<file path="config.mk">
export PLATFORM = asap7
export DESIGN_NAME = branch_predictor
export DESIGN_NICKNAME = d
export VERILOG_FILES = /design/src/rtl/branch_predictor.sv
export SDC_FILE = /design/constraint.sdc
export NUM_CORES = 1
export LEC_CHECK = 0
export BUFFER_PORTS_ARGS = -buffer_cell BUFx3_ASAP7_75t_R
export CAP_MARGIN = 20
export CORE_MARGIN = 2.5
export CORE_UTILIZATION = 55
export CORNER = TC
export DETAILED_ROUTE_END_ITERATION = 10
export PLACE_DENSITY = 0.82
export SLEW_MARGIN = 15
export SYNTH_ARGS = -nofsm -noshare
export SYNTH_HDL_FRONTEND = slang
export SYNTH_SLANG_ARGS = --single-unit
export TNS_END_PERCENT = 20
</file>
<file path="constraint.sdc">
# times in ps, capacitances in fF
create_clock -name clk_i -period 370 [get_ports clk_i]
set_input_delay 37 -clock clk_i [delete_from_list [all_inputs] [get_ports clk_i]]
set_output_delay 37 -clock clk_i [all_outputs]
set_load 1 [all_outputs]
</file>
<file path="src/rtl/branch_predictor.sv">
// Branch predictor: a table of 2-bit saturating counters indexed by PC.
// The lookup in ID is combinational. The update in EX is applied on the
// rising clock edge. Mispredictions are flagged combinationally, and two
// saturating counters keep statistics on resolved branches and misses.
//
// Handshake: there is no backpressure. lookup_valid_i qualifies the lookup
// inputs and predict_o in the same cycle. update_valid_i qualifies the update
// inputs and mispredict_o in the same cycle; that update is committed on the
// rising edge that ends the cycle.
module branch_predictor #(
  parameter int unsigned IDX_W      = 4,
  parameter logic [1:0]  INIT_STATE = 2'b01
) (
  input  logic        clk_i,
  input  logic        rst_i,
  input  logic        lookup_valid_i,
  input  logic [31:0] lookup_pc_i,
  output logic        predict_o,
  input  logic        update_valid_i,
  input  logic [31:0] update_pc_i,
  input  logic        update_taken_i,
  input  logic        update_predicted_i,
  output logic        mispredict_o,
  output logic [15:0] branch_cnt_o,
  output logic [15:0] miss_cnt_o
);

  localparam int unsigned ENTRIES = 2 ** IDX_W;

  logic [1:0]       table_q [ENTRIES];
  logic [1:0]       table_d [ENTRIES];
  logic [15:0]      branch_cnt_q, branch_cnt_d;
  logic [15:0]      miss_cnt_q,   miss_cnt_d;
  logic [IDX_W-1:0] lookup_idx;
  logic [IDX_W-1:0] update_idx;
  logic [1:0]       update_entry;

  // Word-aligned PC bits select the entry. The byte offset and the upper bits
  // are deliberately dropped, so distant PCs alias onto the same counter.
  assign lookup_idx   = lookup_pc_i[IDX_W+1:2];
  assign update_idx   = update_pc_i[IDX_W+1:2];
  assign update_entry = table_q[update_idx];

  logic unused_pc_bits;
  assign unused_pc_bits = ^{lookup_pc_i[31:IDX_W+2], lookup_pc_i[1:0],
                            update_pc_i[31:IDX_W+2], update_pc_i[1:0]};

  // The lookup reads the stored value with no bypass, so an update to the
  // same index becomes visible one cycle later. Gating with rst_i holds both
  // flags at 0 during reset, whatever INIT_STATE is.
  assign predict_o    = rst_i & lookup_valid_i & table_q[lookup_idx][1];
  assign mispredict_o = rst_i & update_valid_i & (update_taken_i ^ update_predicted_i);
  assign branch_cnt_o = branch_cnt_q;
  assign miss_cnt_o   = miss_cnt_q;

  // Next table state: the addressed counter moves toward the actual outcome.
  // The carried prediction plays no part here.
  always_comb begin
    table_d = table_q;
    if (update_valid_i) begin
      if (update_taken_i) begin
        table_d[update_idx] = (update_entry == 2'b11) ? 2'b11 : update_entry + 2'd1;
      end else begin
        table_d[update_idx] = (update_entry == 2'b00) ? 2'b00 : update_entry - 2'd1;
      end
    end
  end

  // Next statistics state: both counters stop at all-ones instead of wrapping.
  always_comb begin
    branch_cnt_d = branch_cnt_q;
    miss_cnt_d   = miss_cnt_q;
    if (update_valid_i && (branch_cnt_q != 16'hFFFF)) begin
      branch_cnt_d = branch_cnt_q + 16'd1;
    end
    if (mispredict_o && (miss_cnt_q != 16'hFFFF)) begin
      miss_cnt_d = miss_cnt_q + 16'd1;
    end
  end

  // State registers. The asynchronous reset discards history and counts at once.
  always_ff @(posedge clk_i or negedge rst_i) begin
    if (!rst_i) begin
      for (int i = 0; i < ENTRIES; i++) begin
        table_q[i] <= INIT_STATE;
      end
      branch_cnt_q <= 16'd0;
      miss_cnt_q   <= 16'd0;
    end else begin
      table_q      <= table_d;
      branch_cnt_q <= branch_cnt_d;
      miss_cnt_q   <= miss_cnt_d;
    end
  end

endmodule
</file>
==> run_results.csv <==
group,metric,value,unit
routing,drtAntennaViolNets,0,
routing,drt-initial-drc-count,113,
critical_path,crit_required,333,ps
critical_path,criticalPathCategory,"flip-flop to output port",
sta,maxSlewHeadroom,36.2,%
synthesis,synth.distinct_cells,31,
synthesis,synth_comb_area_leader,"simple AND/OR/NAND/NOR gates",
floorplanning,design.portCount,104,
clocking,tritoncts,"done",
final_layout,drive_gt1_share,34.0,%
min_path,hp-class,"input port to flip-flop",
place,port_buffers,47,
synthesis,async_flop_share,100,%
sta,min_period_over_period,93.3,%
final_layout,fillers,503,
place,hpwl,802,microns
global_routing,grt_pass1_wl,1.74,mm
sta,final.setup.worst_slack,24.9,ps
power_and_ir_drop,ir_worst_vdd,3.02,mV
critical_path,cp-start-kind,"flip-flop",
routing,via_per_inst,6.40,
clocking,cts_num_sinks,64,
global_routing,use_m3,11.1,%
floorplanning,coreArea,96.1,sq um
sta,max_freq,2900,MHz
clocking,root_buffer,"BUFx2",
global_routing,grt_overflow,0,
global_routing,grt_usage,5.80,%
place,dpl_worst_slack,35.8,ps
routing,drc,0,
final_layout,antenna_cells,0,
sta,max_slew.worst_pin.slew,204,ps
run,cap_viol_max_count,0,
synthesis,syn_inst,392,
synthesis,ys_ff_latch,64,
clocking,clkTransAtPathRegs,33,ps
power_and_ir_drop,powerDensity,10800,nW/um^2
critical_path,end_kind,"output port",
synthesis,yosys.area.top_type,"DFFASRHQNx1",
run_status,status,"finished, final reports clean",
global_routing,busiest_layer,"M2",
critical_path,critPathArrivalTime,308,ps
final_layout,most-common-layout-cells,"64 x DFFASRHQNx1, 64 x TIEHIx1, 58 x INVx1, 49 x BUFx3, 38 x NOR2x1",
routing,vias,3718,
synthesis,synth_fa_ha_area_share,0,%
power_and_ir_drop,p_leak,43.7,nW
clocking,cts_buffer_depth,2,
clocking,clk_latency,63,ps
global_routing,grt_use_m2,12.7,%
sta,drv_slew,0,
floorplanning,die_area,223,sq um
floorplanning,die_w,14.9,microns
synthesis,ys.flop_type,"DFFASRHQNx1",
floorplanning,start_util,56.5,%
place,globalplace.congestion,0.558,
synthesis,synth_compound_area_share,15.7,%
sta,fin_tns_setup,0,ps
global_routing,grt_max_degree,65,
routing,routed_wl,1.05,mm
synthesis,ys_seq_area_share,44.7,%
clocking,htreeDepth,3,
synthesis,synth_simple_gate_area_share,25.4,%
synthesis,synth_area,54.3,sq um
global_routing,globalRoutem4Util,3.47,%
clocking,cts_setup_buffers,0,
synthesis,synth_top_cells_by_area,"DFFASRHQNx1 45%, XNOR2x2 6.5%, NOR2x1 6.1%",
global_routing,grt_pass1_vias,3555,
sta,rsz0062_at_grt,"no",
routing,firstDrtPassIters,4,
synthesis,synth_warnings,1,
routing,routedWlPerCell,1.81,microns
critical_path,critPathMaxFanout,3,
synthesis,syn-mean-instance-area,0.139,sq um
sta,fin_crit,345,ps
floorplanning,die_height,14.9,microns
floorplanning,row_count,36,
sta,hold_violations,0,
sta,setup_viol,0,
synthesis,synth_top_area_share,44.7,%
sta,fin_skew,6.65,ps
clocking,cts_inserted_buffers,9,
final_layout,final_nets,574,
synthesis,synth_xor_xnor_area_share,6.82,%
final_layout,area_growth,17.4,%
timing repair:
action                                 CTS  global route
endpoints found under the hold margin    0             1
gates resized for setup                  0             0
hold buffers                             0             1
area by class of cell:
| class | instances | area [sq um] | share of cell area, % |
|---|---|---|---|
| multi-input combinational | 256 | 26.0 | 40.8 |
| sequential | 64 | 24.3 | 38.1 |
| timing repair buffer | 50 | 4.36 | 6.84 |
| tie | 64 | 2.80 | 4.39 |
| inverter | 59 | 2.60 | 4.07 |
| tap | 72 | 2.10 | 3.29 |
| clock buffer | 15 | 1.56 | 2.45 |
| clock inverter | 1 | 0.0729 | 0.114 |
flip-flops by register name, indices dropped and copies added (netlist names):
signal,cells
branch_cnt_o,16
miss_cnt_o,16
table_q,32
metrics by stage:
step	power (mW)	std cells	instance area, sq um	hold WS, ps	utilization [%]
final	0.690	581	63.8	14.2	66.4
after CTS	0.693	580	63.7	2.49	66.3
after global placement	0.549	564	62.1	58.5	64.6
after global routing	0.716	581	63.8	12.6	66.4
after floorplan	0.490	455	57.1	10.3	-
after detailed placement	0.555	564	62.1	60.7	64.6
power breakdown:
part	internal (mW)	switching, mW	total [mW]
registers	0.254	0.0574	0.311
logic	0.134	0.103	0.237
clock network	0.0710	0.0709	0.142
routing by layer:
metal / wire [microns] / share of wire, %
M4: 142 / 14
M2: 382 / 36
M5: 14 / 1.3
M6: 0 / 0
M3: 510 / 49
M7: 0 / 0
cells in the mapped netlist, types with 2 or more instances:
cell	count
AND3x1	7
BUFx3	3
OA21x2	8
DFFASRHQNx1	64
OR5x1	2
AND4x1	5
OR4x1	9
AOI21x1	3
OR3x1	18
OAI21x1	10
BUFx2	4
NAND2x1	33
AO21x2	19
AO21x1	21
OA211x2	16
AND2x2	28
OR2x2	8
XNOR2x2	22
INVx1	58
BUFx6f	4
NOR2x1	38
AO33x2	3
worst max-delay path, cell delays in order, from the launching register on:
cell,delay (ps)
DFFASRHQNx1,78
NAND2x1,13
OA211x2,38
OR3x1,29
OA211x2,36
OA211x2,31
BUFx3,19
cell families (layout without fill, tap and decap cells):
kind of cell	Yosys count	after routing
xor gates and xnor gates	23	23
DFF	64	64
AOI/OAI and AO/OA	81	81
buffers and inverters	71	125
other	1	64
and+or+nand+nor	152	152
worst paths after layout:
check	slack [ps]	cells after the start	endpoint	startpoint
worst max register to register	49	7	table_q[7]	table_q[13]
min in group asynchronous	31	2	miss_cnt_o[0]	rst_i
max in group asynchronous	246	2	table_q[28]	rst_i
worst min register to register	60	1	branch_cnt_o[15]	branch_cnt_o[15]
worst max-delay path	25	6	predict_o	table_q[29]
worst min-delay path	14	4	table_q[13]	update_taken_i
Note: power is estimated with default switching activity, not from simulation.
